This run uses the IHP SG13G2 PDK with a modified .lib file. The gates' delay, capacitance and power values were changed, so the results differ from those of the original IHP SG13G2. The other PDK files (.lef, .gds, wire RC) are unchanged.

**src/rtl/dispatch_rob_alloc.sv**
```systemverilog
// Dispatch stage between rename and the ROB/issue queues.
// Holds one renamed group per cycle, trims lanes behind the first exception,
// hands out densely packed ROB IDs and stalls on ROB room or IQ backpressure.
module dispatch_rob_alloc #(
    parameter int unsigned DISP_W    = 4,
    parameter int unsigned ROB_DEPTH = 64,
    parameter int unsigned IQ_NUM    = 4,
    parameter int unsigned PR_NUM    = 65,
    parameter int unsigned COMMIT_W  = 4,
    localparam int unsigned ROB_AW   = $clog2(ROB_DEPTH),
    localparam int unsigned PR_W     = $clog2(PR_NUM),
    localparam int unsigned CMT_W    = $clog2(COMMIT_W + 1),
    localparam int unsigned NUM_W    = $clog2(DISP_W + 1),
    localparam int unsigned PTR_W    = ROB_AW + 1
) (
    input  logic                       clk,
    input  logic                       rst_n,
    input  logic                       flush,
    input  logic [PTR_W-1:0]           flush_rob_ptr,
    input  logic [CMT_W-1:0]           commit_num,
    input  logic [IQ_NUM-1:0]          iq_pause,
    input  logic [PR_NUM-1:0]          PR_status,
    input  logic [PR_NUM-1:0]          PR_wakeup,
    input  logic [DISP_W-1:0]          in_vld,
    input  logic [3*DISP_W-1:0]        in_except,
    input  logic [IQ_NUM*DISP_W-1:0]   in_iq_choose,
    input  logic [DISP_W-1:0]          in_src1_en,
    input  logic [DISP_W-1:0]          in_src2_en,
    input  logic [PR_W*DISP_W-1:0]     in_src1_pr,
    input  logic [PR_W*DISP_W-1:0]     in_src2_pr,
    output logic                       wr_pause,
    output logic                       disp_fire,
    output logic [PTR_W*DISP_W-1:0]    rob_id,
    output logic [DISP_W-1:0]          rob_wr_en,
    output logic [IQ_NUM*DISP_W-1:0]   iq_choose,
    output logic [DISP_W-1:0]          src1_rdy,
    output logic [DISP_W-1:0]          src2_rdy,
    output logic [NUM_W-1:0]           wr_rob_num,
    output logic [PTR_W-1:0]           rob_room
);

    logic [DISP_W-1:0]        g_vld;
    logic [3*DISP_W-1:0]      g_except;
    logic [IQ_NUM*DISP_W-1:0] g_iq;
    logic [DISP_W-1:0]        g_s1_en;
    logic [DISP_W-1:0]        g_s2_en;
    logic [PR_W*DISP_W-1:0]   g_s1_pr;
    logic [PR_W*DISP_W-1:0]   g_s2_pr;

    logic [PTR_W-1:0]         wr_ptr;
    logic [PTR_W-1:0]         occ;

    logic                     nonempty;
    logic                     seen_exc;
    logic                     lane_exc;
    logic [NUM_W-1:0]         alloc_cnt;
    logic [IQ_NUM-1:0]        iq_used;
    logic [PR_W-1:0]          pr1;
    logic [PR_W-1:0]          pr2;

    // Group register: cleared on flush, loaded when not stalled, else held
    always_ff @(posedge clk or negedge rst_n) begin
        if (!rst_n) begin
            g_vld    <= '0;
            g_except <= '0;
            g_iq     <= '0;
            g_s1_en  <= '0;
            g_s2_en  <= '0;
            g_s1_pr  <= '0;
            g_s2_pr  <= '0;
        end else if (flush) begin
            g_vld    <= '0;
            g_except <= '0;
            g_iq     <= '0;
            g_s1_en  <= '0;
            g_s2_en  <= '0;
            g_s1_pr  <= '0;
            g_s2_pr  <= '0;
        end else if (!wr_pause) begin
            g_vld    <= in_vld;
            g_except <= in_except;
            g_iq     <= in_iq_choose;
            g_s1_en  <= in_src1_en;
            g_s2_en  <= in_src2_en;
            g_s1_pr  <= in_src1_pr;
            g_s2_pr  <= in_src2_pr;
        end
    end

    // Lane trimming, packed ROB ID assignment and IQ target filtering
    always_comb begin
        nonempty  = 1'b0;
        seen_exc  = 1'b0;
        lane_exc  = 1'b0;
        alloc_cnt = '0;
        iq_used   = '0;
        rob_wr_en = '0;
        iq_choose = '0;
        rob_id    = '0;
        for (int unsigned i = 0; i < DISP_W; i++) begin
            lane_exc = |g_except[3*i +: 3];
            nonempty = nonempty | g_vld[i] | lane_exc;
            rob_id[PTR_W*i +: PTR_W] = wr_ptr + PTR_W'(alloc_cnt);
            // the excepting lane still takes a ROB slot; everything behind it is dropped
            if ((g_vld[i] | lane_exc) && !seen_exc) begin
                rob_wr_en[i] = 1'b1;
                alloc_cnt    = alloc_cnt + 1'b1;
            end
            if (g_vld[i] && !lane_exc && !seen_exc) begin
                iq_choose[IQ_NUM*i +: IQ_NUM] = g_iq[IQ_NUM*i +: IQ_NUM];
                iq_used = iq_used | g_iq[IQ_NUM*i +: IQ_NUM];
            end
            seen_exc = seen_exc | lane_exc;
        end
    end

    assign wr_rob_num = alloc_cnt;
    assign rob_room   = PTR_W'(ROB_DEPTH) - occ;
    assign wr_pause   = nonempty &
                        ((32'(alloc_cnt) > 32'(rob_room)) | (|(iq_used & iq_pause)));
    assign disp_fire  = nonempty & ~wr_pause & ~flush;

    // Source readiness with same-cycle wakeup; out-of-range registers read as ready
    always_comb begin
        src1_rdy = '1;
        src2_rdy = '1;
        pr1      = '0;
        pr2      = '0;
        for (int unsigned i = 0; i < DISP_W; i++) begin
            pr1 = g_s1_pr[PR_W*i +: PR_W];
            pr2 = g_s2_pr[PR_W*i +: PR_W];
            if (g_s1_en[i] && (32'(pr1) < PR_NUM))
                src1_rdy[i] = PR_status[pr1] | PR_wakeup[pr1];
            if (g_s2_en[i] && (32'(pr2) < PR_NUM))
                src2_rdy[i] = PR_status[pr2] | PR_wakeup[pr2];
        end
    end

    // Write pointer and occupancy; flush overrides dispatch and commit
    always_ff @(posedge clk or negedge rst_n) begin
        if (!rst_n) begin
            wr_ptr <= '0;
            occ    <= '0;
        end else if (flush) begin
            wr_ptr <= flush_rob_ptr;
            occ    <= '0;
        end else begin
            if (disp_fire)
                wr_ptr <= wr_ptr + PTR_W'(alloc_cnt);
            occ <= occ + (disp_fire ? PTR_W'(alloc_cnt) : PTR_W'(0)) - PTR_W'(commit_num);
        end
    end

endmodule

```
**config.mk**
```make
export PLATFORM = ihp-sg13g2
export DESIGN_NAME = dispatch_rob_alloc
export DESIGN_NICKNAME = d
export VERILOG_FILES = /design/src/rtl/dispatch_rob_alloc.sv
export SDC_FILE = /design/constraint.sdc
export NUM_CORES = 1
export LEC_CHECK = 0
export BUFFER_PORTS_ARGS = -buffer_cell sg13g2_buf_4
export CORE_UTILIZATION = 50
export CTS_CLUSTER_SIZE = 7
export DETAILED_ROUTE_END_ITERATION = 16
export GPL_ROUTABILITY_DRIVEN = 0
export LIB_FILES = /design/modified/sg13g2_stdcell_typ_1p20V_25C.lib
export PLACE_DENSITY = 0.85
export REMOVE_ABC_BUFFERS = 1
export SLEW_MARGIN = 20
export SYNTH_ARGS = -nofsm -noshare
export SYNTH_HDL_FRONTEND = slang
export SYNTH_SLANG_ARGS = --single-unit
```
**constraint.sdc**
```tcl
create_clock -name clk -period 1.6 [get_ports clk]
set_input_delay 0.08 -clock clk [delete_from_list [all_inputs] [get_ports clk]]
set_output_delay 0.08 -clock clk [all_outputs]
set_load 0.02 [all_outputs]
```
**ihp-sg13g2_excerpts/config.mk**
```make
# Excerpt of ihp-sg13g2/config.mk
# The design's config.mk overrides what is set with ?=.
export DONT_USE_CELLS += \
sg13g2_lgcp_1 \
sg13g2_sighold \
sg13g2_slgcp_1 \
sg13g2_dfrbp_2
export IO_PLACER_V ?= Metal2
export IO_PLACER_H ?= Metal3
export MIN_ROUTING_LAYER    ?= Metal2
export MAX_ROUTING_LAYER    ?= Metal5
```
**ihp-sg13g2_excerpts/tech.lef**
```lef
# Excerpt of ihp-sg13g2/lef/sg13g2_tech.lef
LAYER Metal1
  TYPE ROUTING ;
  DIRECTION HORIZONTAL ;
  PITCH 0.42 ;
  WIDTH 0.16 ;
END Metal1
LAYER Metal2
  TYPE ROUTING ;
  DIRECTION VERTICAL ;
  PITCH 0.48 ;
  WIDTH 0.20 ;
END Metal2
LAYER Metal3
  TYPE ROUTING ;
  DIRECTION HORIZONTAL ;
  PITCH 0.42 ;
  WIDTH 0.20 ;
END Metal3
LAYER Metal4
  TYPE ROUTING ;
  DIRECTION VERTICAL ;
  PITCH 0.48 ;
  WIDTH 0.20 ;
END Metal4
LAYER Metal5
  TYPE ROUTING ;
  DIRECTION HORIZONTAL ;
  PITCH 0.42 ;
  WIDTH 0.20 ;
END Metal5
# Excerpt of ihp-sg13g2/lef/sg13g2_stdcell.lef
SITE CoreSite
  CLASS CORE ;
  SIZE 0.48 BY 3.78 ;
END CoreSite
```
**ihp-sg13g2_excerpts/setRC.tcl**
```tcl
# Excerpt of ihp-sg13g2/setRC.tcl
# Resistance in kohm and capacitance in pF, per um of wire. Final timing uses extracted values instead.
set_layer_rc -layer Metal2 -resistance 2.53519E-03 -capacitance 1.69121E-04
set_layer_rc -layer Metal3 -resistance 1.54329E-03 -capacitance 1.82832E-04
set_layer_rc -layer Metal4 -resistance 6.31424E-04 -capacitance 1.66454E-04
set_layer_rc -layer Metal5 -resistance 6.84051E-04 -capacitance 8.57431E-05
set_wire_rc -signal -resistance 2.07259E-03 -capacitance 1.73072E-04
set_wire_rc -clock -resistance 2.48603E-03 -capacitance 1.44812E-04
```
**ihp-sg13g2_excerpts/modified/cells.lib**
```liberty
/* modified .lib (not the original values) */
/* Excerpt of the modified library that the flow read. It holds, for a selection of cell families,
   the type with the most total area after synthesis of the first run. Some cells of the worst setup
   path after synthesis of the first run are included. Delay tables are given for some arcs of that
   path, cut to the rows and columns near its slews and loads. Of an arc's conditions, only those
   that set its delay on the path are kept. Further tables are examples, with their first few index
   points only. Other cells, attributes and tables are omitted. */
/* /design/modified/sg13g2_stdcell_typ_1p20V_25C.lib (modified) */
library (sg13g2_stdcell_typ_1p20V_25C) {
  delay_model : table_lookup;
  capacitive_load_unit (1,pf);
  leakage_power_unit : "1pW";
  time_unit : "1ns";
  voltage_unit : "1V";
  input_threshold_pct_fall : 50;
  input_threshold_pct_rise : 50;
  nom_voltage : 1.2;
  output_threshold_pct_fall : 50;
  output_threshold_pct_rise : 50;
  slew_lower_threshold_pct_fall : 20;
  slew_lower_threshold_pct_rise : 20;
  slew_upper_threshold_pct_fall : 80;
  slew_upper_threshold_pct_rise : 80;
  power_lut_template (POWER_7x7ds1) {
    variable_1 : input_transition_time;
    variable_2 : total_output_net_capacitance;
  }
  lu_table_template (TIMING_DELAY_7x7ds1) {
    variable_1 : input_net_transition;
    variable_2 : total_output_net_capacitance;
  }
  power_lut_template (passive_POWER_7x1ds1) {
    variable_1 : input_transition_time;
  }
  cell (sg13g2_a21o_1) {
    area : 12.7008;
    pin (X) {
      direction : "output";
      function : "((A1*A2)+B1)";
      timing () {
        related_pin : "A2";
        timing_sense : positive_unate;
        timing_type : combinational;
        when : "!B1";
        cell_fall (TIMING_DELAY_7x7ds1) {
          index_1 ("0.0186, 0.0966, 0.174");
          index_2 ("0.001, 0.0234, 0.039");
          values ( \
            "0.0734037, 0.120474, 0.146885", \
            "0.0962169, 0.143768, 0.170134", \
            "0.112094, 0.160649, 0.187232" \
          );
        }
      }
    }
    pin (A1) {
      direction : "input";
      capacitance : 0.00198383;
    }
    pin (A2) {
      direction : "input";
      capacitance : 0.00204936;
    }
    pin (B1) {
      direction : "input";
      capacitance : 0.00192109;
    }
  }
  cell (sg13g2_a21oi_1) {
    area : 9.072;
    cell_leakage_power : 163.702;
    pin (Y) {
      direction : "output";
      function : "!((A1*A2)+B1)";
    }
    pin (A1) {
      direction : "input";
      capacitance : 0.00220016;
    }
    pin (A2) {
      direction : "input";
      capacitance : 0.00222613;
    }
    pin (B1) {
      direction : "input";
      capacitance : 0.00210115;
    }
  }
  cell (sg13g2_and2_1) {
    area : 9.072;
    cell_leakage_power : 178.893;
    pin (X) {
      direction : "output";
      function : "(A*B)";
    }
    pin (A) {
      direction : "input";
      capacitance : 0.00249171;
    }
    pin (B) {
      direction : "input";
      capacitance : 0.0024854;
    }
  }
  cell (sg13g2_and4_1) {
    area : 14.5152;
    pin (X) {
      direction : "output";
      function : "(A*B*C*D)";
      timing () {
        related_pin : "D";
        timing_sense : positive_unate;
        timing_type : combinational;
        cell_rise (TIMING_DELAY_7x7ds1) {
          index_1 ("0.0186, 0.0966");
          index_2 ("0.001, 0.0234, 0.039");
          values ( \
            "0.103355, 0.164661, 0.198351", \
            "0.124038, 0.185628, 0.219224" \
          );
        }
      }
    }
    pin (A) {
      direction : "input";
      capacitance : 0.00232237;
    }
    pin (B) {
      direction : "input";
      capacitance : 0.00244587;
    }
    pin (C) {
      direction : "input";
      capacitance : 0.00244137;
    }
    pin (D) {
      direction : "input";
      capacitance : 0.00244917;
    }
  }
  cell (sg13g2_buf_1) {
    area : 7.2576;
    cell_leakage_power : 174.301;
    pin (X) {
      direction : "output";
      function : "A";
      timing () {
        related_pin : "A";
        timing_sense : positive_unate;
        timing_type : combinational;
        cell_rise (TIMING_DELAY_7x7ds1) {
          index_1 ("0.0186, 0.0966");
          index_2 ("0.0234, 0.039, 0.0648");
          values ( \
            "0.0680358, 0.0937457, 0.136183", \
            "0.0880445, 0.113796, 0.156167" \
          );
        }
      }
    }
    pin (A) {
      direction : "input";
      capacitance : 0.0014712;
    }
  }
  cell (sg13g2_dfrbpq_1) {
    area : 48.9888;
    cell_leakage_power : 1174.19;
    pin (Q) {
      direction : "output";
      function : "IQ";
      timing () {
        related_pin : "CLK";
        timing_sense : non_unate;
        timing_type : rising_edge;
        cell_fall (TIMING_DELAY_7x7ds1) {
          index_1 ("0.0186, 0.0966");
          index_2 ("0.001, 0.0234");
          values ( \
            "0.092571, 0.125471", \
            "0.115136, 0.148112" \
          );
        }
      }
    }
    pin (CLK) {
      direction : "input";
      capacitance : 0.00210496;
      internal_power () {
        rise_power (passive_POWER_7x1ds1) {
          index_1 ("0.0186, 0.0966, 0.174");
          values ( \
            "0.0127038, 0.0122596, 0.0122899" \
          );
        }
      }
    }
    pin (D) {
      direction : "input";
      capacitance : 0.00107891;
    }
    pin (RESET_B) {
      direction : "input";
      capacitance : 0.00386586;
    }
    ff (IQ,IQN) {
      clear : "RESET_B'";
      clocked_on : "CLK";
      next_state : "D";
    }
  }
  cell (sg13g2_inv_1) {
    area : 5.4432;
    cell_leakage_power : 136.717;
    pin (Y) {
      direction : "output";
      function : "!(A)";
      timing () {
        related_pin : "A";
        timing_sense : negative_unate;
        timing_type : combinational;
        cell_rise (TIMING_DELAY_7x7ds1) {
          index_1 ("0.0186, 0.0966, 0.174");
          index_2 ("0.001, 0.0234");
          values ( \
            "0.0158348, 0.0653706", \
            "0.0306717, 0.0980818", \
            "0.0380837, 0.123993" \
          );
        }
      }
    }
    pin (A) {
      direction : "input";
      capacitance : 0.00229396;
    }
  }
  cell (sg13g2_mux2_1) {
    area : 18.144;
    pin (X) {
      direction : "output";
      function : "(!S*A0)+(S*A1)";
      timing () {
        related_pin : "S";
        timing_sense : negative_unate;
        timing_type : combinational;
        when : "(A0 * !A1)";
        cell_fall (TIMING_DELAY_7x7ds1) {
          index_1 ("0.0186, 0.0966, 0.174");
          index_2 ("0.001, 0.0234, 0.039");
          values ( \
            "0.0734617, 0.108483, 0.12763", \
            "0.0911558, 0.126138, 0.14535", \
            "0.102431, 0.137351, 0.156642" \
          );
        }
      }
    }
    pin (A0) {
      direction : "input";
      capacitance : 0.00216883;
    }
    pin (A1) {
      direction : "input";
      capacitance : 0.00225;
    }
    pin (S) {
      direction : "input";
      capacitance : 0.00393924;
    }
  }
  cell (sg13g2_mux4_1) {
    area : 38.1024;
    cell_leakage_power : 590.518;
    pin (X) {
      direction : "output";
      function : "(A0*(!S0*!S1))+(A1*(S0*!S1))+(A2*(!S0*S1))+(A3*(S0*S1))";
      internal_power () {
        related_pin : "S1";
        rise_power (POWER_7x7ds1) {
          index_1 ("0.0186, 0.0966, 0.174");
          index_2 ("0.001, 0.0234, 0.039");
          values ( \
            "0.0110803, 0.0115261, 0.0115942", \
            "0.0115175, 0.0120575, 0.0120929", \
            "0.0119227, 0.0123311, 0.0124384" \
          );
        }
      }
    }
    pin (A0) {
      direction : "input";
      capacitance : 0.00217027;
    }
    pin (A1) {
      direction : "input";
      capacitance : 0.0021526;
    }
    pin (A2) {
      direction : "input";
      capacitance : 0.00216922;
    }
    pin (A3) {
      direction : "input";
      capacitance : 0.00221739;
    }
    pin (S0) {
      direction : "input";
      capacitance : 0.00643405;
    }
    pin (S1) {
      direction : "input";
      capacitance : 0.00391408;
    }
  }
  cell (sg13g2_nand2_1) {
    area : 7.2576;
    cell_leakage_power : 109.682;
    pin (Y) {
      direction : "output";
      function : "!(A*B)";
      timing () {
        related_pin : "A";
        timing_sense : negative_unate;
        timing_type : combinational;
        cell_rise (TIMING_DELAY_7x7ds1) {
          index_1 ("0.0186, 0.0966");
          index_2 ("0.001, 0.0234, 0.039");
          values ( \
            "0.01772, 0.067751, 0.101475", \
            "0.0340904, 0.10102, 0.135947" \
          );
        }
      }
      internal_power () {
        related_pin : "B";
        rise_power (POWER_7x7ds1) {
          index_1 ("0.0186, 0.0966");
          index_2 ("0.001, 0.0234");
          values ( \
            "0.00212915, 0.00229019", \
            "0.00196264, 0.0021416" \
          );
        }
      }
    }
    pin (A) {
      direction : "input";
      capacitance : 0.00256848;
    }
    pin (B) {
      direction : "input";
      capacitance : 0.00265053;
    }
  }
  cell (sg13g2_nor2_1) {
    area : 7.2576;
    cell_leakage_power : 144.287;
    pin (Y) {
      direction : "output";
      function : "!(A+B)";
    }
    pin (A) {
      direction : "input";
      capacitance : 0.0026758;
    }
    pin (B) {
      direction : "input";
      capacitance : 0.00256877;
    }
  }
  cell (sg13g2_nor4_2) {
    area : 21.7728;
    pin (Y) {
      direction : "output";
      function : "!(A+B+C+D)";
      timing () {
        related_pin : "A";
        timing_sense : negative_unate;
        timing_type : combinational;
        cell_rise (TIMING_DELAY_7x7ds1) {
          index_1 ("0.0186, 0.0966");
          index_2 ("0.001, 0.0468");
          values ( \
            "0.0689465, 0.239391", \
            "0.0847292, 0.255514" \
          );
        }
      }
    }
    pin (A) {
      direction : "input";
      capacitance : 0.00506781;
    }
    pin (B) {
      direction : "input";
      capacitance : 0.0050311;
    }
    pin (C) {
      direction : "input";
      capacitance : 0.00499141;
    }
    pin (D) {
      direction : "input";
      capacitance : 0.00486989;
    }
  }
  cell (sg13g2_o21ai_1) {
    area : 9.072;
    cell_leakage_power : 278.608;
    pin (Y) {
      direction : "output";
      function : "!((A1+A2)*B1)";
      timing () {
        related_pin : "A2";
        timing_sense : negative_unate;
        timing_type : combinational;
        cell_fall (TIMING_DELAY_7x7ds1) {
          index_1 ("0.0966, 0.174");
          index_2 ("0.001, 0.0234");
          values ( \
            "0.060063, 0.161991", \
            "0.0722604, 0.189746" \
          );
        }
      }
    }
    pin (A1) {
      direction : "input";
      capacitance : 0.00266352;
    }
    pin (A2) {
      direction : "input";
      capacitance : 0.00263907;
    }
    pin (B1) {
      direction : "input";
      capacitance : 0.00253561;
    }
  }
  cell (sg13g2_or3_1) {
    area : 12.7008;
    cell_leakage_power : 158.5;
    pin (X) {
      direction : "output";
      function : "(A+B+C)";
      timing () {
        related_pin : "B";
        timing_sense : positive_unate;
        timing_type : combinational;
        cell_fall (TIMING_DELAY_7x7ds1) {
          index_1 ("0.0186, 0.0966");
          index_2 ("0.001, 0.0234");
          values ( \
            "0.10761, 0.170599", \
            "0.131268, 0.194483" \
          );
        }
      }
    }
    pin (A) {
      direction : "input";
      capacitance : 0.00259423;
    }
    pin (B) {
      direction : "input";
      capacitance : 0.00252763;
    }
    pin (C) {
      direction : "input";
      capacitance : 0.00240308;
    }
  }
  cell (sg13g2_xnor2_1) {
    area : 14.5152;
    cell_leakage_power : 385.639;
    pin (Y) {
      direction : "output";
      function : "!(A^B)";
      timing () {
        related_pin : "A";
        timing_sense : non_unate;
        timing_type : combinational;
        cell_rise (TIMING_DELAY_7x7ds1) {
          index_1 ("0.0186, 0.0966, 0.174");
          index_2 ("0.001, 0.0234, 0.039");
          values ( \
            "0.0500444, 0.171502, 0.254239", \
            "0.0753828, 0.201096, 0.284169", \
            "0.0911234, 0.226658, 0.310448" \
          );
        }
      }
    }
    pin (A) {
      direction : "input";
      capacitance : 0.00410391;
    }
    pin (B) {
      direction : "input";
      capacitance : 0.00371447;
    }
  }
}
```
# results with the modified .lib
---- Word level (Yosys, flattened, before mapping) ----
Index checks and enable logic that the tools add are counted.
word-level totals
  register bits after elaboration ......... 110
  input port bits ......................... 243
  output and inout port bits .............. 68
  logic and storage cells ................. 170
operators by class
  add/subtract/negate cells ............... 10
  magnitude comparators ................... 17
  eq/ne operators ......................... 1
  mux-type cells .......................... 73
  bitwise logic cells ..................... 30
  reductions and logical operators ........ 30
operators by type and width
  cell                                                count
  binary-select mux 1 bit (select 7 bit)              16
  two-way mux 28 bit                                  4
  < comparator 7 x 8 -> 1 bit, second input constant  8
  < comparator 7 bit, second input constant           8
  two-way mux 4 bit                                   13
  adder 7 x 3 -> 7 bit                                5
  two-way mux 16 bit                                  2
  two-way mux 1 bit                                   29
  two-way mux 12 bit                                  2
  two-way mux 7 bit                                   3
  OR 1 bit                                            21
  logical AND 1 bit                                   18
  two-way mux 3 bit                                   4
  OR 4 bit                                            3
  OR reduction 3 bit                                  4
  adder 3 x 1 -> 3 bit, second input constant         3
  > comparator 3 x 7 -> 1 bit                         1
  subtractor 7 x 3 -> 7 bit                           1
  subtractor 7 bit, first input constant              1
  logical NOT 1 bit                                   6
  AND 4 bit                                           1
  OR reduction 4 bit                                  1
  AND 1 bit                                           3
  inequality test 2 bit, second input constant        1
  2 further kinds                                     3

---- Depth between registers and ports, before layout ----
Gate-level depths: netlist of the first run.
  depth in word-level cells ............... 21
  mapped depth ............................ 16
  depth with buffers taken out ............ 12

---- Worst setup path after synthesis of the first run ----
OpenSTA, ideal clock, no wires.
  path kind ............................... flip-flop to flip-flop
  start point ............................. reg g_except[6]
  end point ............................... reg occ[6]
  setup time .............................. 0.068 ns
  arrival ................................. 1.174 ns
  data required time ...................... 1.532 ns
  slack ................................... 0.358 ns
  stages on the path, launching flop included .. 14
  path buffers ............................ 2
  clock period less this slack ............ 1.242 ns
  path through ............................ dfrbpq_1 > nor4_2 > o21ai_1 > a21o_1 > a22oi_1 > and4_1 > and4_1 > buf_1 > nor2b_1 > or3_1 > o21ai_1 > buf_2 > mux2_1 > mux2_1
on the way
  cells in the longest elaborated chain, start to end .. 18
  elaborated cells between the ends (all ways) .. 31
  those cells by class .................... add/sub: 3; order compare: 1; mux: 6; bitwise: 12; reduce/logical: 9
ends and longest elaborated chain
  element                                                               line  text
  start, declared                                                       43    logic [3*DISP_W-1:0] g_except;
  start signal, assigned                                                81    g_except <= in_except;
  OR reduction 3 bit *                                                  101   lane_exc = |g_except[3*i +: 3];
  branches (longest 11 deep; another with > comparator 3 x 7 -> 1 bit)  -
  AND 1 bit * (2 in series)                                             121   assign disp_fire = nonempty & ~wr_pause & ~flush;
  via disp_fire                                                         32    output logic disp_fire,
  two-way mux 3 bit *                                                   150   occ <= occ + (disp_fire ? PTR_W'(alloc_cnt) : PTR_W'(0)) - PTR_W'(commit_num);
  adder 7 x 3 -> 7 bit *                                                150
  subtractor 7 x 3 -> 7 bit *                                           150
  two-way mux 7 bit *                                                   144   end else if (flush) begin
  end signal, assigned                                                  150
  end, declared                                                         51    logic [PTR_W-1:0] occ;
Mark *: on every way through the listed nets, which the timed path passes.
A chain may end at the register's enable or synchronous reset.

---- Worst setup path in the final report of the first run ----
  start point ............................. reg g_except[6]
  end point ............................... reg g_s1_pr[16]
on the way
  cells in the longest elaborated chain, start to end .. 12
  elaborated cells between the ends (all ways) .. 25
  those cells by class .................... add/sub: 1; order compare: 1; eq/ne: 1; mux: 4; bitwise: 9; reduce/logical: 9
ends and longest elaborated chain
  element                                                              line  text
  OR reduction 3 bit *                                                 101
  branches (longest 9 deep; another with > comparator 3 x 7 -> 1 bit)  -
  AND 1 bit *                                                          119   assign wr_pause = nonempty &
  inequality test 2 bit (no line) *                                    -
  end signal, assigned                                                 85    g_s1_pr <= in_src1_pr;
  end, declared                                                        47    logic [PR_W*DISP_W-1:0] g_s1_pr;
Mark *: on every way between the ends.

---- The excerpt's cells in the synthesized netlist of the first run ----
instances and area
  cell type         count  total area (um^2)
  mux4_1            154    5867.8
  dfrbpq_1          110    5388.8
  nand2_1           244    1770.9
  a21oi_1           117    1061.4
  nor2_1            120    870.9
  buf_1             111    805.6
  xnor2_1           31     450.0
  mux2_1            24     435.5
  o21ai_1           40     362.9
  and2_1            20     181.4
  a21o_1            6      76.2
  inv_1             10     54.4
  or3_1             4      50.8
  and4_1            2      29.0
  nor4_2            1      21.8
  other types (20)  121    1345.6
  total             1115   18772.9

---- Cell delays on the worst setup path before layout of the first run ----
OpenSTA, ideal clock, no wires.
start of the path
  path kind ............................... flip-flop to flip-flop
  clock arrival at the launching flip-flop .. 0.0000 ns
arc by arc
  cell type  timing arc  edge in and out  input transition (ns)  fanout  load capacitance (pF)  cell delay (ns)
  dfrbpq_1   CLK -> Q    rise -> fall     0.0000                 3       0.0103                 0.1009
  nor4_2     A -> Y      fall -> rise     0.0248                 5       0.0142                 0.1192
  o21ai_1    A2 -> Y     rise -> fall     0.1111                 2       0.0042                 0.0774
  a21o_1     A2 -> X     fall -> fall     0.0448                 3       0.0072                 0.0942
  a22oi_1    B2 -> Y     fall -> rise     0.0291                 1       0.0025                 0.0450
  and4_1     D -> X      rise -> rise     0.0458                 4       0.0106                 0.1369
  and4_1     C -> X      rise -> rise     0.0502                 1       0.0015                 0.1102
  buf_1      A -> X      rise -> rise     0.0248                 4       0.0270                 0.0755
  nor2b_1    A -> Y      rise -> fall     0.0697                 1       0.0025                 0.0250
  or3_1      B -> X      fall -> fall     0.0159                 2       0.0066                 0.1224
  o21ai_1    A2 -> Y     fall -> rise     0.0378                 1       0.0017                 0.0681
  buf_2      A -> X      rise -> rise     0.0549                 5       0.0168                 0.0578
  mux2_1     S -> X      rise -> fall     0.0277                 1       0.0039                 0.0801
  mux2_1     S -> X      fall -> rise     0.0200                 1       0.0011                 0.0617
at the end point
  arrival ................................. 1.1744 ns
  data required time ...................... 1.5319 ns
  slack ................................... 0.3576 ns

# results with the modified .lib
==> run summary, run 1 <==
The clock-pin slew on the worst setup and hold paths was 0.02 ns. After global routing the overflow that remains totals 0. Traced cell by cell, the critical path runs through nor4_2 -> xnor2_1 -> o21ai_1 -> a21oi_2 -> nand3b_1 -> and2_1 -> inv_2 -> buf_1 -> buf_1 -> buf_1 -> buf_1 -> nand2_1 -> a21oi_1. The fraction of the yosys area taken by sequential cells was 0.2871; the number of detailed-routing iterations run before antenna repair was 5. In this run the remaining antenna-violating nets after routing total 0. The tools report the number of max-cap violations as 0.

Slowest stage cell on the critical path: nor4_2. For the final database, setup skew stands at 0.003117 ns. The final hold violation count is 0, and the fill cell instance count of the final layout is 1,684.

Of all nets on the critical path, the largest fanout is 7. Buffers placed on the I/O ports in this run total 310. The run gives 0.2103 ns as the post-placement setup slack. The die covers 52,340 sq um. For the max-fanout violation count, the log shows 1. Across all register-to-register paths, the minimum setup slack is 0.14 ns. For this run, design rule violations remaining after detail routing come to 0. The critical path's most frequent cell is buf_1. At the pin with the least slew margin, the transition time is 0.3184 ns.

For this design the ratio of total power to cell area is 665.8 nW/um^2. The number of gates resized after CTS was 0. The tools report the H-tree depth reported by CTS as 4.

The detailed router finished its first iteration with 972 violations. The mean instance size in the synthesized netlist is 16.84 sq um, and the clock latency reported for the late side of the worst-skew pair is 0.14 ns. The required time at the worst-slack endpoint is 1.66 ns. Leaving out fill and tap cells, the most frequent cell in the layout is buf_4.

The final setup TNS is 0 ns. The final worst-path cycle share came out at 0.9139. The share of final-layout standard cells stronger than drive strength 1 is 0.2322, and the maximum number of pins on one net before global-route repair is 17. For the worst-case headroom to the max-slew limit, the log shows 0.8730. After detailed routing, the number of vias per cell comes to 7.254. STA classifies the critical path endpoint as a register. Relative to the synthesized area, the layout overhead comes to 27.74%.

The flow inserted 0 tap cells. The HPWL after detailed placement is 42,770 um. The floorplan step defined a core boundary enclosing 36,560 sq um. For this run, the top clock speed supported by timing is 683.9 MHz.

Dividing the detail-routed wire length by the instance count gives 37.88 um. The final critical delay including setup and external delays is 1.462 ns. In this design, the stage delay of the slowest critical-path cell is 0.16 ns.

Clock tree synthesis selected as its root buffer the cell buf_8. I/O pin count: 311. Largest voltage drop on the vdd net: 16,440 uV.

The tools report the initial standard-cell utilization of the core as 0.5135. For the leakage power figure, the log shows 1806 nW. Worst min-delay path class: input port to register. The worst setup path is launched from a register. For the worst setup path, the data arrival time is 1.52 ns.

Setup violations remaining at the end of the flow were counted as 0. Cell area after synthesis: 18,770 sq um. The critical path is of the register to register type.

Summed over all layers, the routed wires come to 54,670 um. Share of Yosys cell area claimed by the top area cell type: 0.3126. The count of vias placed by the detailed router was 10,467; the total CTS buffers was 17.

In the layout the commonest cells are buf_4 (310), nand2_1 (244), mux4_1 (154). Counting along the longest clock path gives a buffer depth of 2. The floorplan row count is 50. The number of warnings issued by yosys was 1; the final setup slack of the worst path was 0.1378 ns. Ranked by total cell area, the synthesized netlist is headed by mux4_1 (31%), dfrbpq_1 (29%), nand2_1 (9.4%), a21oi_1 (5.7%), nor2_1 (4.6%). The floorplan step set the die height to 228.8 um. TritonCTS built the clock tree. The wire length of the first global-routing pass was 80,310 um; the number of pins exceeding their max-slew limit in the final report was 0.

The run finished, with violations left. Clock tree synthesis found a total of 110 sinks. The flip-flop and latch count after synthesis came out at 110. The die is 228.8 um wide. The cell count after synthesis was 1,115.

Setup repair after global routing left no endpoint under its margin. For the number of global-route vias before repair, the log shows 10,377. The number of library cell types mapped by synthesis came out at 35. The number of antenna violations at the first check in global routing was 0; the number of nets in the finished design was 1,686. The run gives 0.1355 as the overall fraction of global-route tracks in use. The logs give 0 for the number of buffers inserted by post-CTS setup repair and 0 for the number of hold buffers added after cts. The number of antenna diodes in the final layout is 0. Summed over all instances, the cell type with the most area after synthesis is mux4_1.

The checks that failed: fanout limit.
-- cells by family after synthesis --
group	Yosys count	synth area share
xor gates and xnor gates	50	0.03866
buffers and inverters	130	0.05190
DFF	110	0.2871
AOI/OAI and AO/OA	183	0.09168
and+or+nand+nor	464	0.1949
muxes	178	0.3358
-- critical path: cells and delay by family, from the launching register on --
kind,cells,cell delay [ns]
AOI/OAI and AO/OA,3,0.28
DFF,1,0.11
xor gates and xnor gates,1,0.10
buffers and inverters,5,0.42
and+or+nand+nor,4,0.48
-- synthesized netlist by cell type --
master,n
nand2_1,244
mux4_1,154
nor2_1,120
a21oi_1,117
buf_1,111
dfrbpq_1,110
o21ai_1,40
xnor2_1,31
mux2_1,24
and2_1,20
a22oi_1,19
xor2_1,19
nand2b_1,14
nand3_1,14
inv_1,10
nor2b_1,10
nor4_1,9
a21o_1,6
nand4_1,6
nor3_1,6
nand3b_1,4
or2_1,4
or3_1,4
buf_2,3
and4_1,2
buf_8,2
inv_2,2
nor3_2,2
or4_1,2
a21oi_2,1
and3_1,1
buf_4,1
inv_4,1
nor2_2,1
nor4_2,1
-- sequential cells by signal (all words and copies together) (netlist names) --
name,cells
g_s2_pr,28
g_s1_en,4
occ,7
g_s2_en,4
wr_ptr,7
g_iq,16
g_s1_pr,28
g_except,12
g_vld,4
-- metal layers --
layer   vias to the layer above  GRT usage  wire, um
Metal1                     4923          -         -
Metal2                     4882     0.3308     25720
Metal3                      641     0.2052     23660
Metal4                       21    0.02052      5155
Metal5                        -          0       131
-- where the power goes --
part	total, mW	internal, mW	switching, mW
clock	3.75	3.09	0.665
sequential	5.34	4.95	0.392
combinational	6.87	4.69	2.18
total	16.0	12.7	3.23
-- through the flow --
stage                     instances  power (mW)  instance area [sq um]  hold WS [ns]  utilization
after global placement         1424       12.01                  23220        0.1704       0.6351
after floorplan                 998       9.232                  17880        0.1125            -
after CTS                      1443       15.94                  23980       0.02778       0.6559
final                          1443       15.97                  23980       0.04599       0.6559
after detailed placement       1424       12.14                  23220        0.1765       0.6351
after global routing           1443       16.42                  23980       0.02753       0.6559
-- path summary, 6_finish.rpt --
| kind | endpoint | depth (start not counted) | start |
|---|---|---|---|
| max | g_s1_pr[16]$_DFFE_PN0P_ | 13 | g_except[6]$_DFFE_PN0P_ |
| max in group asynchronous | g_iq[4]$_DFFE_PN0P_ | 5 | rst_n |
| min reg2reg | g_s2_en[0]$_DFFE_PN0P_ | 2 | g_s2_en[0]$_DFFE_PN0P_ |
| max reg2reg | g_s1_pr[16]$_DFFE_PN0P_ | 13 | g_except[6]$_DFFE_PN0P_ |
| min in group asynchronous | g_s1_en[0]$_DFFE_PN0P_ | 1 | rst_n |
| min | g_s1_pr[17]$_DFFE_PN0P_ | 3 | in_src1_pr[17] |
-- final cells by class --
type / count / area (sq um) / share of cell area
Sequential cell: 110 / 5389 / 0.2247
Clock inverter: 2 / 10.89 / 0.0004540
Clock buffer: 17 / 749.3 / 0.03125
Timing Repair Buffer: 426 / 5342 / 0.2227
Inverter: 13 / 79.83 / 0.003329
Multi-Input combinational cell: 875 / 12410 / 0.5175
No activity file was read; power rests on OpenSTA's default activity.
==> run 2, diff against run 1 <==
CELL_PAD_IN_SITES_DETAIL_PLACEMENT = 0   (was not set)
CELL_PAD_IN_SITES_GLOBAL_PLACEMENT = 1   (was not set)
CORE_UTILIZATION = 44   (was 50)
PLACE_DENSITY = 0.92   (was 0.85)
# results with the modified .lib
==> run 2 against run 1 <==
Compared with the run above:
- the flow still finishes with violations (fanout limit)
- register-to-register slack about the same
- critical path depth down 1
- routed wire length down 0.93%
- global-route usage down 1.6 points
- highest routed layer unchanged
==> run summary, run 2 (synthesis results as in run 1) <==
The worst hold path begins at in_src2_en[2]. The post-route standard cell area excluding fillers was 24,420 sq um; the post-placement setup slack was 0.1468 ns. The final layout contains routed wiring with a total length of 54,160 um. STA classifies the critical path startpoint as a register. For the combinational share of power, the log shows 0.435. The slowest stage of the critical path belongs to the cell dlygate4sd3_1. Dividing the detail-routed wire length by the instance count gives 36.82 um.

For this block, the initial DRC count from the detailed router was 757. Overall fraction of global-route tracks in use: 0.1192. The maximum net fanout on the critical path works out to 8.

Setup repair after global routing left no endpoint under its margin. The floorplan row count was 54; the largest buffer count on any clock path was 2. TritonCTS built the clock tree.

The Metal4 capacity usage during global routing was 0.004342. The critical path in this run is classified as register to register. Together, buffers and inverters on the worst path number 4.

Entering global routing, the biggest net connects 17 pins. The H-tree generated during clock tree synthesis spans 4 levels. The worst endpoint data arrival time came out at 1.54 ns. The max-fanout violation count is 1. Final hold violation count: 0. Clock tree synthesis inserted a total of 17 buffers. Dividing the detail-routed via count by the number of cells gives 6.976. Die height: 241.6 um.

The die covers 58,350 sq um. On the worst path, the slowest cell contributes a delay of 0.21 ns. Wire length of the first global-routing pass: 79,240 um.

Dividing total power by cell area gives a power density of 658.0 nW/um^2. Clock-pin slew was measured on the worst setup and hold paths at 0.02 ns. The clock period could shrink to 1.464 ns.

In this design, the largest share of critical-path delay is due to buffers and inverters. The run finished, with violations left. The initial standard-cell utilization of the core came out at 0.4466.

Summed over all cells, the static leakage comes to 2393 nW. Relative contribution of the clock network to total power: 0.233. The number of max-cap violations came out at 0. The total power consumption of the routed design is 16.07 mW, and the count of inserted antenna diode cells is 0.

Static timing analysis puts the maximum clock frequency at 683.1 MHz. Walking the worst path, the cells encountered are nor4_2 -> o21ai_1 -> a21o_1 -> a22oi_1 -> and4_1 -> and2_1 -> buf_1 -> buf_1 -> buf_1 -> nand2_1 -> a21oi_1 -> dlygate4sd3_1. Number of instances resized during post-cts repair: 0.

Final-report setup violation count: 0. The tools report the switching power of the nets as 3.239 mW. The tools report the final design utilization as 0.5811.

Detailed placement finished with a half-perimeter wire length of 43,630 um. The worst setup path is captured at a register. The clock skew after layout was 0.01276 ns; the port buffer count was 310.

Hold is met by 0.04700 ns. The logs give 0.2928 for the Metal2 global-route usage and 0 for the number of tapcells. From left edge to right edge, the die measures 241.6 um. At the pin with the least slew margin, the transition time is 0.3055 ns. The number of antenna violations at the first check in global routing is 0, and the sequential power share is 0.332. The share of final-layout standard cells stronger than drive strength 1 is 0.2291. The run gives 311 as the I/O pin count. The internal portion of the total power is 12.83 mW.

The final reports fail on fanout limit. The tightest min-delay check is of the input port to register type. The Metal3 track utilization from global routing is 0.1903. The number of pins exceeding their max-slew limit in the final report came out at 0. The run gives 0 as the residual antenna-violating net count after detailed routing. The tools report the core area as 42,030 sq um. The global route total overflow was 0. By instance count, the cell type seen most on the critical path is buf_1. For the worst-case headroom to the max-slew limit, the log shows 0.8782. After global routing, the most crowded layer is Metal2. From synthesis to final layout, the design area changed by 30.10%. The cell area after placement is 23,190 sq um, and the count of vias placed by the detailed router is 10,261. For this run, design rule violations remaining after detail routing come to 0. The launching point of the worst reg2reg path was g_except[6]$_DFFE_PN0P_. IR analysis of the VDD net gives a maximum drop of 13,510 uV. The run gives 10,319 as the number of global-route vias before repair. In the final design database the tool counted 1,714 nets. The proportion of total power due to net switching came out at 0.2015.

Clock tree synthesis selected as its root buffer the cell buf_8. For this design, the sink count on the clock tree is 110. The most critical setup path has its startpoint at g_except[6]$_DFFE_PN0P_. In the final layout, the registers with the most flip-flops are g_s1_pr (28), g_s2_pr (28), g_iq (16). The top cell types in the final layout, fill and taps aside, are buf_4 (310), nand2_1 (244), mux4_1 (154). Number of detailed-routing iterations run before antenna repair: 5. The final worst-path cycle share is 0.9149, and the required time at the worst-slack endpoint is 1.68 ns. The library cell used most frequently in the layout, excluding fill and tap cells, is buf_4. Across all setup checks in the final design, the least slack found is 0.1361 ns. Clock latency on the worst-skew pair, taken at its later pin, is 0.15 ns.
-- run 2: layout make-up --
type | count | area (sq um)
fill | 2165 | 17610
multi-input combinational | 875 | 12410
timing repair buffer | 454 | 5784
sequential | 110 | 5389
clock buffer | 17 | 749.3
inverter | 13 | 79.83
clock inverter | 2 | 10.89
-- run 2: final timing paths --
path | endpoint | slack [ns] | cells after the start
max | g_s1_pr[4]$_DFFE_PN0P_ | 0.14 | 12
min | g_s2_en[2]$_DFFE_PN0P_ | 0.05 | 3
max reg2reg | g_s1_pr[4]$_DFFE_PN0P_ | 0.14 | 12
min reg2reg | g_s2_en[0]$_DFFE_PN0P_ | 0.18 | 2
max in group asynchronous | g_s2_pr[5]$_DFFE_PN0P_ | 1.07 | 5
min in group asynchronous | g_s1_pr[4]$_DFFE_PN0P_ | 0.07 | 1
-- run 2: worst reg2reg max path, stage delays in order, from the launching register on --
cell	delay (ns)
dfrbpq_1	0.11
nor4_2	0.14
o21ai_1	0.09
a21o_1	0.11
a22oi_1	0.07
and4_1	0.17
and2_1	0.11
buf_1	0.09
buf_1	0.11
buf_1	0.09
nand2_1	0.05
a21oi_1	0.04
dlygate4sd3_1	0.21
-- run 2: power groups by stage --
stage	Combinational (mW)	Sequential [mW]	Clock, mW
3_5_place_dp	6.83	5.35	0
3_3_place_gp	6.75	5.34	0
4_1_cts	6.85	5.34	3.76
5_1_grt	7.33	5.39	3.86
6_report	6.99	5.34	3.74
2_1_floorplan	3.81	5.42	0
-- run 2: metrics by stage --
step | instances | setup TNS, ns
3_3_place_gp | 1420 | 0
3_5_place_dp | 1420 | 0
5_1_grt | 1471 | 0
2_1_floorplan | 998 | -40.29
4_1_cts | 1439 | 0
6_report | 1471 | 0
-- run 2: repair_timing --
item	4_1_cts	5_1_grt
setup buffers	0	6
endpoints found under the setup margin	0	5
hold buffers	0	26
hold endpoints to repair	0	25
-- run 2: metal layers --
layer	vias up	wire, um
Metal2	4860	27010
Metal1	4978	-
Metal4	6	2817
Metal3	417	24280
Metal5	-	44
==> run 3, diff against run 2 <==
clock period = 1.35 ns   (was 1.6 ns; I/O delays follow)
# results with the modified .lib
==> run 3 against run 2 <==
Compared with the run above:
- global-route usage hardly changed
- sequential share of layout area hardly changed
- maximum frequency is 14% higher
- critical endpoint is now occ[5]$_DFF_PN0_
- non-clock buffer count is 19 higher
- largest cell class unchanged
- the run still ends with fanout limit unresolved
==> run summary, run 3 (synthesis results as in run 1) <==
The flow ran to the end, but the final reports show violations. The checks that failed: fanout limit. The run gives 311 as the I/O pin count. The initial standard-cell utilization of the core is 0.4466, and the proportion of total power due to net switching is 0.1998.

Measured in cells, the most critical reg-to-reg path has a length of 14. Number of antenna violations at the first check in global routing: 0. Summed over all nets, the switching power comes to 3.818 mW.

The cell area after placement is 23,530 sq um, and the overall fraction of global-route tracks in use is 0.1190. The worst hold path was traced through 3 stages. After the first detailed-routing iteration, the DRC count stood at 784. In the final design database the tool counted 1,733 nets. The endpoint identified for the worst register-to-register timing path is occ[5]$_DFF_PN0_. The worst endpoint data arrival time came out at 1.36 ns. Across the run, the number of max-cap violations was 0. The wire length of the first global-routing pass is 79,150 um, and the number of vias per cell is 6.926.

The worst setup path is captured at a register. Adding up every negative setup slack in the final design gives 0 ns. Final critical delay including setup and external delays: 1.287 ns.

Relative contribution of the clock network to total power: 0.233. The type of the worst setup path was register to register. The cell-internal power was 15.29 mW. Share of final-layout standard cells stronger than drive strength 1: 0.2403. The number of pins exceeding their max-slew limit in the final report was 0; the worst-case headroom to the max-slew limit was 0.8886. The H-tree depth reported by CTS was 4.

Total power for the finished layout comes to 19.11 mW. Combinational share of power: 0.436. The tools report the clock skew after layout as 0.004138 ns. Entering global routing, the biggest net connects 17 pins.

The global route total overflow was 0; the number of placed cells counting well taps was 1,466. The largest voltage drop on the vdd net is 31,590 uV, and the floorplan row count is 54. In this run the horizontal extent of the chip is 241.6 um. The final-report setup violation count was 0. The required time at the worst-slack endpoint is 1.42 ns, and the wire length per cell is 36.10 um. Once detail routing completed, the nets flagged for antenna violations numbered 0.

For the max-fanout violation count, the log shows 1. The final worst-path cycle share was 0.9530. After floorplanning, the core was sized to cover 42,030 sq um. The launching point of the worst reg2reg path is g_except[6]$_DFFE_PN0P_.

The tools report the number of hold buffers added after cts as 0. Cell at the root of the clock tree: buf_8. The worst hold path belongs to the class input port to register. Derived from the worst setup path, the maximum achievable clock frequency is 777.3 MHz. The launching element type of the critical path was a register.

For this block, the via count after detailed routing is 10,320. The largest registers in the layout are g_s1_pr (28), g_s2_pr (28), g_iq (16). No sink is reached through more buffers than the 2 on the longest clock path.

In this run the worst path has a maximum fanout of 5. Fill cells in the final layout number 2,202. From bottom edge to top edge, the die measures 241.6 um. The final hold violation count is 0.

The DRC violation count after routing came out at 0. The logs give 10,364 for the number of global-route vias before repair and 0 for the count of inserted antenna diode cells. On the final layout, the worst hold slack is 0.03137 ns.

Buffers placed on the I/O ports in this run total 310. The total CTS buffers was 17. Relative to the synthesized area, the layout overhead comes to 29.86%. Clock-pin slew was measured on the worst setup and hold paths at 0.02 ns.

TritonCTS built the clock tree. The most common cell after layout, fill and taps aside is buf_4. The sequential power share was 0.331. The routed wire length is 53,790 um. Detailed placement ended at an HPWL of 44,040 um. Launch instance of the worst min-delay path: in_src1_pr[20]. The die covers 58,350 sq um.

The final cell count without fillers came out at 1,490. The tools report the clock latency reported for the late side of the worst-skew pair as 0.14 ns. The post-route standard cell area excluding fillers is 24,380 sq um, and the power density of the placed cells is 783.9 nW/um^2. The transition time at the pin with the least slew margin is 0.2792 ns, and the leakage power figure is 2379 nW.

The top cell types in the final layout, fill and taps aside, are buf_4 (310), nand2_1 (244), mux4_1 (154). The logs give 0 for the number of tapcells and 110 for the TritonCTS sink count. The worst hold path terminates at g_s1_pr[20]$_DFFE_PN0P_. The flop-to-flop setup slack was 0.06 ns; the number of detailed-routing iterations run before antenna repair was 5.
==> run 3: changes by cell type in the layout (fill, tap and decap cells not counted) <==
cell           delta
a21oi_1           -2
a21oi_2           +2
nor4_1            -1
and4_2            +1
dlygate4sd3_1    -26
and4_1            -1
nor4_2            +1
buf_1            +28
buf_2            +17
==> run 3: layout make-up <==
| type | count | area, sq um | area share |
|---|---|---|---|
| sequential | 110 | 5389 | 0.2210 |
| multi-input combinational | 875 | 12430 | 0.5100 |
| clock inverter | 2 | 10.89 | 0.0004465 |
| timing repair buffer | 473 | 5717 | 0.2345 |
| clock buffer | 17 | 749.3 | 0.03074 |
| inverter | 13 | 79.83 | 0.003275 |
==> run 3: worst max path at each step <==
stage / from / to / slack [ns] / depth (start not counted)
final: g_except[6]$_DFFE_PN0P_ / occ[5]$_DFF_PN0_ / 0.06 / 14
after CTS: g_except[1]$_DFFE_PN0P_ / g_s1_pr[7]$_DFFE_PN0P_ / 0.002 / 13
after detailed placement: g_except[6]$_DFFE_PN0P_ / occ[5]$_DFF_PN0_ / -0.04 / 11
after floorplan: g_except[0]$_DFFE_PN0P_ / occ[6]$_DFF_PN0_ / -1.10 / 12
after global routing: g_except[3]$_DFFE_PN0P_ / g_s2_pr[7]$_DFFE_PN0P_ / -0.01 / 14
after global placement: g_except[6]$_DFFE_PN0P_ / occ[5]$_DFF_PN0_ / 0.003 / 11
==> run 3: worst max-delay path, stage by stage (launching register included) <==
cell      delay (ns)
dfrbpq_1        0.11
nor4_2          0.10
buf_2           0.06
xnor2_1         0.06
o21ai_1         0.13
a21oi_2         0.06
buf_1           0.05
or2_1           0.10
a22oi_1         0.07
a21oi_1         0.05
or3_1           0.12
o21ai_1         0.08
buf_2           0.07
mux2_1          0.08
mux2_1          0.06
==> run 3: what timing repair did <==
item	CTS	global route
setup endpoints to repair	5	52
gates cloned	0	0
resized for setup	0	17
pin swaps	2	9
setup buffers	1	4
==> run 3: routing by layer <==
metal | track usage | wire, um | vias up | share of wire
Metal5 | 0 | 94 | - | 0.0017
Metal4 | 0.005690 | 3161 | 16 | 0.059
Metal3 | 0.1877 | 23770 | 430 | 0.44
Metal2 | 0.2938 | 26770 | 4858 | 0.50
Metal1 | - | - | 5016 | -
==> run 3: power by group through the flow <==
stage	clock network [mW]	logic (mW)	registers [mW]
5_1_grt	4.59	8.75	6.38
4_1_cts	4.48	8.25	6.31
3_5_place_dp	0	8.20	6.34
3_3_place_gp	0	8.10	6.32
2_1_floorplan	0	4.51	6.43
6_report	4.45	8.33	6.33
==> run 3: through the flow <==
step / setup WS [ns] / utilization
finish: 0.06350 / 0.5800
detailed placement: -0.04442 / 0.5599
global route: -0.01052 / 0.5800
global placement: 0.003143 / 0.5599
floorplan: -1.105 / -
CTS: 0.001516 / 0.5782
